[config.mk]
export PLATFORM = ihp-sg13g2
export DESIGN_NAME = ps2_host_tx
export DESIGN_NICKNAME = d
export VERILOG_FILES = /design/src/rtl/ps2_pkg.sv /design/src/rtl/ps2_line_sync.sv /design/src/rtl/ps2_host_tx.sv
export SDC_FILE = /design/constraint.sdc
export NUM_CORES = 1
export LEC_CHECK = 0
export BUFFER_PORTS_ARGS = -buffer_cell sg13g2_buf_2
export CORE_ASPECT_RATIO = 0.9
export CORE_MARGIN = 25
export CORE_UTILIZATION = 50
export CTS_CLUSTER_DIAMETER = 150
export CTS_CLUSTER_SIZE = 6
export DETAILED_ROUTE_END_ITERATION = 7
export PLACE_DENSITY_LB_ADDON = 0.2
export SLEW_MARGIN = 30
export SYNTH_ARGS = -nofsm -noshare
export SYNTH_HDL_FRONTEND = slang
export SYNTH_SLANG_ARGS = --single-unit
export TNS_END_PERCENT = 50
[constraint.sdc]
create_clock -name CLOCK_50 -period 1.1 [get_ports CLOCK_50]
set_input_delay 0.22 -clock CLOCK_50 [delete_from_list [all_inputs] [get_ports CLOCK_50]]
set_output_delay 0.22 -clock CLOCK_50 [all_outputs]
set_load 0.05 [all_outputs]
[src/rtl/ps2_pkg.sv]
// Shared types and constants for the PS/2 host-side transmit and receive paths.
package ps2_pkg;

    typedef enum logic [2:0] {
        StIdle,
        StInhibit,
        StReq,
        StShift,
        StAck,
        StWaitIdle,
        StDone,
        StErr
    } ps2_tx_state_e;

    localparam logic        START_BIT  = 1'b0;
    localparam logic        STOP_BIT   = 1'b1;
    localparam int unsigned FRAME_BITS = 11;

    localparam logic [7:0] CMD_SET_LEDS = 8'hED;
    localparam logic [7:0] CMD_ENABLE   = 8'hF4;
    localparam logic [7:0] CMD_RESET    = 8'hFF;
    localparam logic [7:0] RSP_ACK      = 8'hFA;

    // PS/2 frames carry odd parity over the eight data bits.
    function automatic logic odd_parity(input logic [7:0] data);
        return ~^data;
    endfunction

endpackage

[src/rtl/ps2_line_sync.sv]
// Two-stage synchronizer for one PS/2 pin plus a falling-edge detector.
module ps2_line_sync (
    input  logic clk,
    input  logic rst,
    input  logic pin,
    output logic sync,
    output logic fall
);

    logic meta;
    logic hist;

    // Reset to the idle (released, pulled-up) level so no false edge appears.
    always_ff @(posedge clk) begin
        if (rst) begin
            meta <= 1'b1;
            sync <= 1'b1;
            hist <= 1'b1;
        end else begin
            meta <= pin;
            sync <= meta;
            hist <= sync;
        end
    end

    assign fall = hist & ~sync;

endmodule

[src/rtl/ps2_host_tx.sv]
// PS/2 host-to-device transmitter: inhibit, request-to-send, 11-bit frame on
// device clocks, then ACK check and wait for the bus to return idle.
module ps2_host_tx
    import ps2_pkg::*;
#(
    parameter int unsigned INHIBIT_CYCLES = 5000,
    parameter int unsigned TIMEOUT_CYCLES = 750000
) (
    input  logic       CLOCK_50,
    input  logic       RST,
    input  logic [7:0] tx_data,
    input  logic       tx_valid,
    output logic       tx_ready,
    output logic       tx_done,
    output logic       tx_err,
    output logic       bus_busy,
    input  logic       ps2_clk_in,
    input  logic       ps2_dat_in,
    output logic       ps2_clk_oe,
    output logic       ps2_dat_oe
);

    localparam int unsigned INH_W = $clog2(INHIBIT_CYCLES + 1);
    localparam int unsigned TMO_W = $clog2(TIMEOUT_CYCLES + 1);

    ps2_tx_state_e    state;
    logic [INH_W-1:0] inh_cnt;
    logic [TMO_W-1:0] tmo_cnt;
    logic [3:0]       bit_idx;
    logic [9:0]       frame_q;

    logic clk_sync, clk_fall;
    logic dat_sync, dat_fall;
    logic tmo_expired;
    logic unused_dat_fall;

    ps2_line_sync u_clk_sync (
        .clk  (CLOCK_50),
        .rst  (RST),
        .pin  (ps2_clk_in),
        .sync (clk_sync),
        .fall (clk_fall)
    );

    ps2_line_sync u_dat_sync (
        .clk  (CLOCK_50),
        .rst  (RST),
        .pin  (ps2_dat_in),
        .sync (dat_sync),
        .fall (dat_fall)
    );

    assign unused_dat_fall = dat_fall;
    assign tmo_expired     = (tmo_cnt == TMO_W'(TIMEOUT_CYCLES - 1));

    always_ff @(posedge CLOCK_50) begin
        if (RST) begin
            state      <= StIdle;
            inh_cnt    <= '0;
            tmo_cnt    <= '0;
            bit_idx    <= '0;
            frame_q    <= '0;
            tx_ready   <= 1'b1;
            tx_done    <= 1'b0;
            tx_err     <= 1'b0;
            bus_busy   <= 1'b0;
            ps2_clk_oe <= 1'b0;
            ps2_dat_oe <= 1'b0;
        end else begin
            tx_done <= 1'b0;
            tx_err  <= 1'b0;
            unique case (state)
                StIdle: begin
                    if (tx_valid && tx_ready) begin
                        frame_q    <= {STOP_BIT, odd_parity(tx_data), tx_data};
                        inh_cnt    <= '0;
                        ps2_clk_oe <= 1'b1;
                        tx_ready   <= 1'b0;
                        bus_busy   <= 1'b1;
                        state      <= StInhibit;
                    end
                end
                StInhibit: begin
                    inh_cnt <= inh_cnt + 1'b1;
                    if (inh_cnt == INH_W'(INHIBIT_CYCLES - 1)) begin
                        ps2_dat_oe <= ~START_BIT;
                        state      <= StReq;
                    end
                end
                StReq: begin
                    ps2_clk_oe <= 1'b0;
                    bit_idx    <= '0;
                    tmo_cnt    <= '0;
                    state      <= StShift;
                end
                StShift: begin
                    // A device clock edge beats a coincident timeout.
                    if (clk_fall) begin
                        tmo_cnt    <= '0;
                        ps2_dat_oe <= ~frame_q[0];
                        frame_q    <= {1'b0, frame_q[9:1]};
                        bit_idx    <= bit_idx + 1'b1;
                        if (bit_idx == 4'(FRAME_BITS - 2)) begin
                            state <= StAck;
                        end
                    end else if (tmo_expired) begin
                        ps2_dat_oe <= 1'b0;
                        tx_err     <= 1'b1;
                        state      <= StErr;
                    end else begin
                        tmo_cnt <= tmo_cnt + 1'b1;
                    end
                end
                StAck: begin
                    if (clk_fall) begin
                        tmo_cnt <= '0;
                        if (!dat_sync) begin
                            state <= StWaitIdle;
                        end else begin
                            tx_err <= 1'b1;
                            state  <= StErr;
                        end
                    end else if (tmo_expired) begin
                        ps2_dat_oe <= 1'b0;
                        tx_err     <= 1'b1;
                        state      <= StErr;
                    end else begin
                        tmo_cnt <= tmo_cnt + 1'b1;
                    end
                end
                StWaitIdle: begin
                    if (clk_fall) begin
                        tmo_cnt <= '0;
                    end else if (clk_sync && dat_sync) begin
                        tx_done <= 1'b1;
                        state   <= StDone;
                    end else if (tmo_expired) begin
                        ps2_dat_oe <= 1'b0;
                        tx_err     <= 1'b1;
                        state      <= StErr;
                    end else begin
                        tmo_cnt <= tmo_cnt + 1'b1;
                    end
                end
                StDone, StErr: begin
                    ps2_clk_oe <= 1'b0;
                    ps2_dat_oe <= 1'b0;
                    tx_ready   <= 1'b1;
                    bus_busy   <= 1'b0;
                    state      <= StIdle;
                end
                default: state <= StIdle;
            endcase
        end
    end

endmodule

==> out/qor.yml, run 1 <==
cts:
  hold_buffers: 0
  path_clk_slew_ps: 30
  cts_tree: "built"
  worstSkewPairLatency_ps: 330
  root_buffer: "buf_4"
  htreeDepth: 4
  cts_made_buffers: 17
  cts_buffer_depth: 2
  cts_sinks: 61
sta:
  clock-skew-final_ps: 3.93
  maxSlewHeadroom_pct: 92.2
  rsz0062_at_grt: "yes"
  tightest_slew_ps: 195
  slew_violations: 0
  drv_fanout: 1
  fmax_mhz: 860
  timing.final.ws_setup_ps: -62.8
  fin_crit_ps: 1160
  hold_viol: 0
  setup_violations: 12
  finalCritPeriodShare_pct: 106
yosys:
  yosys_warnings: 1
  synth_seq_cells: 61
  yosysTopAreaCell: "dfrbpq_1"
  yosysTopAreaCellShare_pct: 49.8
  synthFlopType: "dfrbpq_1"
  syn_area_per_cell_um2: 16.6
  synth_area_um2: 6010
  synthDistinctLibCells: 36
  syn_inst: 361
  yosysMostFrequentCell: "nor2_1"
  synth_common_cells: "63 x nor2_1, 61 x dfrbpq_1, 22 x nand2_1"
  ys_seq_area_share_pct: 49.8
  synth_area_leaders: "dfrbpq_1 50%, nor2_1 7.6%, xor2_1 4.6%, xnor2_1 4.1%, a21oi_1 2.9%"
die:
  die_y_um: 154
  coreArea_um2: 11700
  ios: 19
  fp-row-count: 27
  die_w_um: 166
  n_tap_cell: 0
  dieArea_um2: 25500
  start_util_pct: 51.3
drt:
  drt-pass1-iter-count: 4
  vias_per_cell: 5.33
  finalWirelength_um: 10500
  ant_nets: 0
  wire_per_inst_um: 18.8
  num_vias: 2956
  drc_errors: 0
  drt_iter0_markers: 179
flow_run:
  cap_viol_max_count: 0
outcome:
  status: "finished, violations left"
  failed_checks: "fanout limit, setup timing"
setup_path:
  end_kind: "flip-flop"
  arrival_ps: 1370
  cp_max_fo: 5
  cp-start-kind: "flip-flop"
  cp.required_ps: 1310
  critical_path_class: "flip-flop to flip-flop"
pwr:
  powerDensity_nw_per_um2: 816
  power_leakage_nw: 281
  ir_drop_mv: 21.8
  fin_total_pwr_w: 0.00651
min_path:
  min_path_type: "input port to flip-flop"
finish:
  layout-drive-gt1-share_pct: 22.0
  n_antenna_cell: 0
  nets: 555
  post-route-util_pct: 68.1
  fill_cells: 569
  area_growth_pct: 32.8
placement:
  place_congestion: 0.458
  io_buffers: 18
  hpwl_um: 7810
global_route:
  grt_use_total_pct: 5.95
  grt_max_degree: 17
  grt_first_pass_wirelength_um: 17500
  first_global_vias: 3044
  grt-ovfl-total: 0
  antenna_found_initial: 0
-- critical path: stages, from the launching register on --
cell and delay (ps):
dfrbpq_1 180, and4_2 210, nand4_1 180, nor2_2 170, nand3_1 110, xor2_1 130, nor2_2 60
-- layer usage --
metal	track usage, %	wire length (um)	up-vias
Metal1	-	-	1593
Metal2	15.2	5550	1286
Metal3	9.22	4520	77
Metal4	0.0176	383	0
Metal5	0	0	-
-- final cells by class --
type                       instances  area, um^2  area share [%]
inverter                          10        58.1           0.728
clock inverter                     3        16.3           0.205
timing repair buffer             116        1050            13.2
multi-input combinational        275        2920            36.6
sequential                        61        3010            37.7
tie                               61         443            5.55
clock buffer                      29         479            6.01
-- through the flow --
stage / TNS [ps] / hold WS, ps / setup slack, ps / area (um^2) / std cells
2_1_floorplan: -139 / 266 / -35.9 / 6450 / 421
5_1_grt: -2210 / 23.3 / -146 / 7970 / 555
3_3_place_gp: -335 / 269 / -48.1 / 7160 / 509
3_5_place_dp: -1020 / 271 / -84.0 / 7160 / 509
4_1_cts: -141 / 41.2 / -31.5 / 7780 / 548
6_report: -335 / 53.6 / -62.8 / 7970 / 555
-- path summary, 6_finish.rpt --
kind	from	to	slack (ps)	cells past startpoint
setup reg to reg	tmo_cnt[0]	tmo_cnt[14]	-60	6
setup / recovery	tmo_cnt[0]	tmo_cnt[14]	-60	6
hold / removal	ps2_dat_in	u_dat_sync.meta	50	2
hold reg to reg	u_dat_sync.meta	u_dat_sync.sync	290	1
-- layout by cell type, fill, tap and decap left out, types with 17 or more instances in the layout --
cell      netlist  layout
o21ai_1        18      18
buf_8           3      23
xor2_1         19      19
nor2_1         63      55
dfrbpq_1       61      50
tiehi           1      61
xnor2_1        17      17
buf_1           6      82
buf_2           3      35
nand3_1        18      18
-- logic make-up after synthesis --
kind of cell / after synthesis / share of synthesized area [%]
other: 1 / 0.121
multiplexers: 9 / 2.72
buffers and inverters: 24 / 3.81
AO/OA/AOI/OAI: 43 / 6.80
XOR/XNOR: 36 / 8.70
flip-flops: 61 / 49.8
AND/OR/NAND/NOR: 187 / 28.1
-- flip-flops by register name, summed over array words and instances (netlist names) --
register,count
bit_idx,4
tmo_cnt,20
ps2_dat_oe,1
inh_cnt,13
tx_err,1
frame_q,10
bus_busy,1
u_clk_sync.sync,1
ps2_clk_oe,1
u_clk_sync.meta,1
tx_done,1
tx_ready,1
u_clk_sync.hist,1
u_dat_sync.sync,1
u_dat_sync.meta,1
state,3
-- power breakdown --
| part | total, W | internal, W | switching (W) |
|---|---|---|---|
| Clock | 0.00192 | 0.00122 | 0.000691 |
| Combinational | 0.00124 | 0.000575 | 0.000669 |
| Sequential | 0.00335 | 0.00326 | 0.0000873 |
-- what timing repair did --
action / in CTS / in global routing
setup buffers: 8 / 7
gates resized for setup: 14 / 40
hold endpoints to repair: 0 / 0
setup endpoints to repair: 36 / 47
pin swaps: 12 / 24
(Power assumes the default switching activity.)
==> run 2: changes to the inputs <==
- TNS_END_PERCENT: 50 -> 10
==> run 2 against run 1 <==
The flow still finishes with violations (fanout limit, setup timing). Wire length rose by 3.5%. First-iteration DRC count rose by 10%. Sequential power is essentially flat. Largest cell class unchanged. Largest power group unchanged. Highest routed layer unchanged.
==> out/qor.yml, run 2 (synthesized netlist as in run 1, its figures left out) <==
outcome:
  status: "finished, violations left"
  failed_checks: "fanout limit, setup timing"
global_route:
  grt_first_pass_wirelength_um: 17800  # +2.0%
  grt-ovfl-total: 0  # unchanged
  grt_use_total_pct: 6.19  # +0.23 points
  antenna_found_initial: 0  # unchanged
  grt_max_degree: 17  # unchanged
  first_global_vias: 3024  # -0.66%
cts:
  worstSkewPairLatency_ps: 340  # about the same
  cts_sinks: 61  # unchanged
  root_buffer: "buf_4"
  cts_made_buffers: 17  # unchanged
  cts_tree: "built"
  hold_buffers: 0  # unchanged
  htreeDepth: 4  # unchanged
  path_clk_slew_ps: 30  # about the same
  cts_buffer_depth: 2  # unchanged
sta:
  finalCritPeriodShare_pct: 109  # +3.7 points
  hold_viol: 0  # unchanged
  timing.final.ws_setup_ps: -104  # -40.8 ps
  setup_violations: 20  # +8
  clock-skew-final_ps: 4.22  # +0.294 ps
  tightest_slew_ps: 196  # +0.978 ps
  fin_crit_ps: 1200  # +40.8 ps
  slew_violations: 0  # unchanged
  maxSlewHeadroom_pct: 92.2  # about the same
  drv_fanout: 1  # unchanged
  rsz0062_at_grt: "yes"
  fmax_mhz: 831  # -3.4%
min_path:
  hold_depth: 2  # unchanged
  hold_end: "u_dat_sync.meta"
  min_path_type: "input port to flip-flop"
  hold_path_startpoint: "ps2_dat_in"
drt:
  drc_errors: 0  # unchanged
  num_vias: 2962  # +0.20%
  drt_iter0_markers: 197  # +10%
  ant_nets: 0  # unchanged
  finalWirelength_um: 10800  # +3.5%
  vias_per_cell: 5.35  # +0.38%
  wire_per_inst_um: 19.5  # +3.7%
  drt-pass1-iter-count: 4  # unchanged
setup_path:
  r2r_start: "tmo_cnt[3]"
  end_kind: "flip-flop"
  arrival_ps: 1420  # +50 ps
  cp-start-kind: "flip-flop"
  critPathBufInv: 2  # +2
  cp.required_ps: 1320  # about the same
  rrSetupSlack_ps: -100  # -40 ps
  cp_max_fo: 4  # -1
  path_cells: "and4_1 > buf_1 > and4_1 > nand3_1 > buf_4 > o21ai_1 > nand4_1 > nand3_1"
  crit_path_max_incr_delay_ps: 180  # -30 ps
  slowest_stage: "dfrbpq_1"
  reg2reg_to: "state[1]"
  critical_path_class: "flip-flop to flip-flop"
  r2r.worst_path.cells: 8  # +2
  crit_family: "simple AND/OR/NAND/NOR gates"
placement:
  pre_cts_ws_ps: -84.9  # -0.907 ps
  io_buffers: 18  # unchanged
  placed_area_um2: 7170  # +0.10%
  hpwl_um: 7890  # +1.1%
  place_congestion: 0.460  # +0.50%
finish:
  largestRegisters: "tmo_cnt: 20 flops, inh_cnt: 13 flops, frame_q: 10 flops"
  regMostFlops: "tmo_cnt"
  area_growth_pct: 31.5
  finalInstanceArea_um2: 7890  # -1.0%
  layout_common_cells: "80 x buf_1, 61 x tiehi, 58 x nor2_1, 51 x dfrbpq_1, 36 x buf_2"
  nets: 554  # -0.18%
  layout-drive-gt1-share_pct: 20.0  # -1.9 points
  n_antenna_cell: 0  # unchanged
  final_common_cell: "buf_1"
  largest_register_ffs: 20  # unchanged
die:
  die_w_um: 166  # unchanged
  die_y_um: 154  # unchanged
  ios: 19  # unchanged
  dieArea_um2: 25500  # unchanged
  coreArea_um2: 11700  # unchanged
  fp-row-count: 27  # unchanged
  start_util_pct: 51.3  # unchanged
  n_tap_cell: 0  # unchanged
pwr:
  power_leakage_nw: 280  # -0.23%
  powerDensity_nw_per_um2: 814  # -0.32%
  ir_drop_mv: 8.81  # -60%
flow_run:
  cap_viol_max_count: 0  # unchanged
[run 2: cell count changes in the layout (fill, tap and decap cells not counted), sizes merged]
cell  change
buf       -1
[run 2: report_power, final]
| part | internal, W | switching (W) | total (W) |
|---|---|---|---|
| Clock | 0.00123 | 0.000678 | 0.00190 |
| Combinational | 0.000522 | 0.000660 | 0.00118 |
| Sequential | 0.00326 | 0.0000783 | 0.00334 |
[run 2: worst max-delay path by stage]
stage,startpoint,end,slack [ps],cells after the start
after global routing,tmo_cnt[3],tmo_cnt[17],-180,8
after CTS,tmo_cnt[0],tmo_cnt[16],-60,8
final,tmo_cnt[3],state[1],-100,8
after global placement,state[0],tmo_cnt[3],-80,7
after floorplan,tx_ready,inh_cnt[6],-40,6
after detailed placement,state[2],tmo_cnt[19],-80,6
[run 2: layout make-up]
class                   instances  area (um^2)
tie cells                      61          443
clock inverters                 3         16.3
fillers                       593         3810
inverters                      10         58.1
multi-input cells             275         2880
flip-flops and latches         61         3010
clock buffers                  29          479
repair buffers                115         1020
[run 2: metal layers]
layer / vias up / wire [um] / share of wire (%) / global-route usage [%]
Metal5: - / 0 / 0 / 0
Metal4: 0 / 362 / 3.3 / 0.0351
Metal3: 74 / 4530 / 42 / 9.62
Metal2: 1300 / 5920 / 55 / 15.7
Metal1: 1588 / - / - / -
[run 2: what timing repair did]
action / in CTS / in global routing
pin swaps: 15 / 17
gates cloned: 0 / 0
gates resized for setup: 16 / 26
setup buffers: 7 / 3
endpoints found under the setup margin: 34 / 44
[run 2: metrics by stage]
stage	TNS [ps]	utilization, %	total power (W)	instances	hold slack, ps
global route	-2970	67.4	0.00671	554	22.6
CTS	-385	66.4	0.00642	551	32.5
finish	-1110	67.4	0.00642	554	45.8
floorplan	-186	-	0.00408	421	266
detailed placement	-1560	61.2	0.00447	512	279
global placement	-928	61.2	0.00445	512	269
==> run 3: changes to the inputs <==
- clock period: 1.1 -> 1.33 ns (I/O delays scaled with it)
==> run 3 against run 2 <==
The run ends with fanout limit unresolved. Flip-flop and latch count unchanged. Final cell count shrank 14%. Clock-buffer cell count fell by 12. Power down 23%. Final area shrank 9.9%. Clock skew up 2.4 ps. Wire length fell by 12%. Die area unchanged. Largest power group unchanged.
==> out/qor.yml, run 3 (synthesized netlist as in run 1, its figures left out) <==
cts:
  worstSkewPairLatency_ps: 330  # about the same
  hold_buffers: 0  # unchanged
  htreeDepth: 4  # unchanged
  cts_sinks: 61  # unchanged
  cts_tree: "built"
  path_clk_slew_ps: 30  # about the same
  cts_buffer_depth: 2  # unchanged
  cts_made_buffers: 17  # unchanged
  root_buffer: "buf_4"
sta:
  finalCritPeriodShare_pct: 93.7  # -16 points
  rsz0062_at_grt: "yes"
  hold_viol: 0  # unchanged
  drv_fanout: 1  # unchanged
  fin_crit_ps: 1250  # +43.0 ps
  clock-skew-final_ps: 6.66  # +2.44 ps
  fmax_mhz: 802  # -3.5%
  slew_violations: 0  # unchanged
  hold_slack_ps: 98.2  # +52.4 ps
  timing.final.ws_setup_ps: 83.4  # +187 ps
  setup_violations: 0  # -100%
  maxSlewHeadroom_pct: 90.7  # -1.5 points
  tightest_slew_ps: 233  # +36.4 ps
finish:
  final_common_cell: "nor2_1"
  largest_register_ffs: 20  # unchanged
  post-route-util_pct: 60.8  # -6.6 points
  layout_common_cells: "63 x nor2_1, 61 x tiehi, 60 x dfrbpq_1, 26 x buf_1, 24 x buf_2"
  n_antenna_cell: 0  # unchanged
  area_growth_pct: 18.5
  largestRegisters: "tmo_cnt: 20 flops, inh_cnt: 13 flops, frame_q: 10 flops"
  finalInstanceArea_um2: 7120  # -9.9%
  regMostFlops: "tmo_cnt"
  layout-drive-gt1-share_pct: 13.0  # -7.1 points
  nets: 490  # -12%
min_path:
  hold_end: "u_dat_sync.meta"
  hold_depth: 2  # unchanged
  hold_path_startpoint: "ps2_dat_in"
  min_path_type: "input port to flip-flop"
placement:
  pre_cts_ws_ps: 39.6  # +125 ps
  hpwl_um: 7360  # -6.7%
  io_buffers: 18  # unchanged
  place_congestion: 0.467  # +1.5%
  placed_area_um2: 6670  # -7.0%
global_route:
  first_global_vias: 2753  # -9.0%
  antenna_found_initial: 0  # unchanged
  grt-ovfl-total: 0  # unchanged
  grt_use_total_pct: 5.52  # -0.66 points
  grt_max_degree: 17  # unchanged
  grt_first_pass_wirelength_um: 16100  # -9.9%
setup_path:
  reg2reg_to: "tmo_cnt[6]"
  end_kind: "flip-flop"
  arrival_ps: 1460  # +40 ps
  crit_family: "simple AND/OR/NAND/NOR gates"
  cp.required_ps: 1540  # +220 ps
  critical_path_class: "flip-flop to flip-flop"
  path_common_cell: "nand4_1"
  path_cells: "and4_2 > and4_1 > nand4_1 > nand4_1 > xor2_1 > nor2_1"
  critPathBufInv: 0  # -2
  slowest_stage: "and4_2"
  cp-start-kind: "flip-flop"
  crit_path_max_incr_delay_ps: 240  # +60 ps
  r2r.worst_path.cells: 6  # -2
  rrSetupSlack_ps: 80  # +190 ps
  cp_max_fo: 6  # +2
  r2r_start: "tmo_cnt[1]"
drt:
  ant_nets: 0  # unchanged
  num_vias: 2697  # -8.9%
  wire_per_inst_um: 19.9  # +2.0%
  vias_per_cell: 5.64  # +5.5%
  drt-pass1-iter-count: 4  # unchanged
  wl_metal3_um: 4240  # -6.4%
  wl_metal4_um: 211  # -42%
  wl_metal2_um: 5070  # -14%
  finalWirelength_um: 9520  # -12%
  drt_iter0_markers: 154  # -22%
  drc_errors: 0  # unchanged
outcome:
  failed_checks: "fanout limit"
  status: "finished, violations left"
pwr:
  pwr-share-seq_pct: 56.0  # +4.0 points
  clkPwrFrac_pct: 28.6  # -1.0 points
  swShare_pct: 21.4  # -0.69 points
  power_leakage_nw: 319  # +14%
  powerDensity_nw_per_um2: 698  # -14%
  ir_drop_mv: 11.0  # +25%
  p_sw_w: 0.00106  # -25%
  combPwrFrac_pct: 15.5  # -2.9 points
  p_int_w: 0.00391  # -22%
flow_run:
  cap_viol_max_count: 0  # unchanged
die:
  dieArea_um2: 25500  # unchanged
  die_w_um: 166  # unchanged
  coreArea_um2: 11700  # unchanged
  fp-row-count: 27  # unchanged
  n_tap_cell: 0  # unchanged
  ios: 19  # unchanged
  start_util_pct: 51.3  # unchanged
  die_y_um: 154  # unchanged
## run 3: worst max path at each step
stage,start,cells after the start,endpoint,slack [ps]
6_report,tmo_cnt[1],6,tmo_cnt[6],80
5_1_grt,tmo_cnt[9],7,tmo_cnt[19],-10
4_1_cts,tmo_cnt[2],6,tmo_cnt[14],30
3_5_place_dp,tmo_cnt[2],6,tmo_cnt[14],40
3_3_place_gp,tmo_cnt[2],6,tmo_cnt[14],110
2_1_floorplan,tx_ready,6,inh_cnt[6],40
## run 3: worst reg2reg max path, stage delays in order (launching register included)
cell and delay, ps:
dfrbpq_1 200, and4_2 240, and4_1 190, nand4_1 220
nand4_1 120, xor2_1 120, nor2_1 40
## run 3: layer usage
layer   GRT usage, %  up-vias  share of wire, %
Metal1             -     1447                 -
Metal2          13.5     1194                53
Metal3          9.01       56                45
Metal4             0        0               2.2
Metal5             0        -                 0
## run 3: power by group through the flow
stage	clock (W)	combinational [W]	sequential [W]
2_1_floorplan	0	0.000543	0.00283
3_3_place_gp	0	0.000751	0.00280
3_5_place_dp	0	0.000762	0.00280
4_1_cts	0.00145	0.000768	0.00278
5_1_grt	0.00155	0.000873	0.00279
6_report	0.00142	0.000770	0.00278
## run 3: area by class of cell
cell class | instances | area, um^2
Timing Repair Buffer | 51 | 421
Inverter | 10 | 59.9
Clock buffer | 17 | 392
Multi-Input combinational cell | 275 | 2790
Sequential cell | 61 | 2990
Fill cell | 625 | 4590
Clock inverter | 3 | 16.3
Tie cell | 61 | 443
## run 3: what timing repair did
action	in CTS	in global routing
resized for setup	0	5
setup endpoints to repair	0	12
setup buffers	0	3
## run 3: stage by stage
step                      power, W  instances  setup TNS [ps]
after floorplan            0.00337        421               0
after global placement     0.00355        455               0
after detailed placement   0.00356        455               0
after CTS                  0.00500        475               0
after global routing       0.00521        478           -21.7
final                      0.00497        478               0
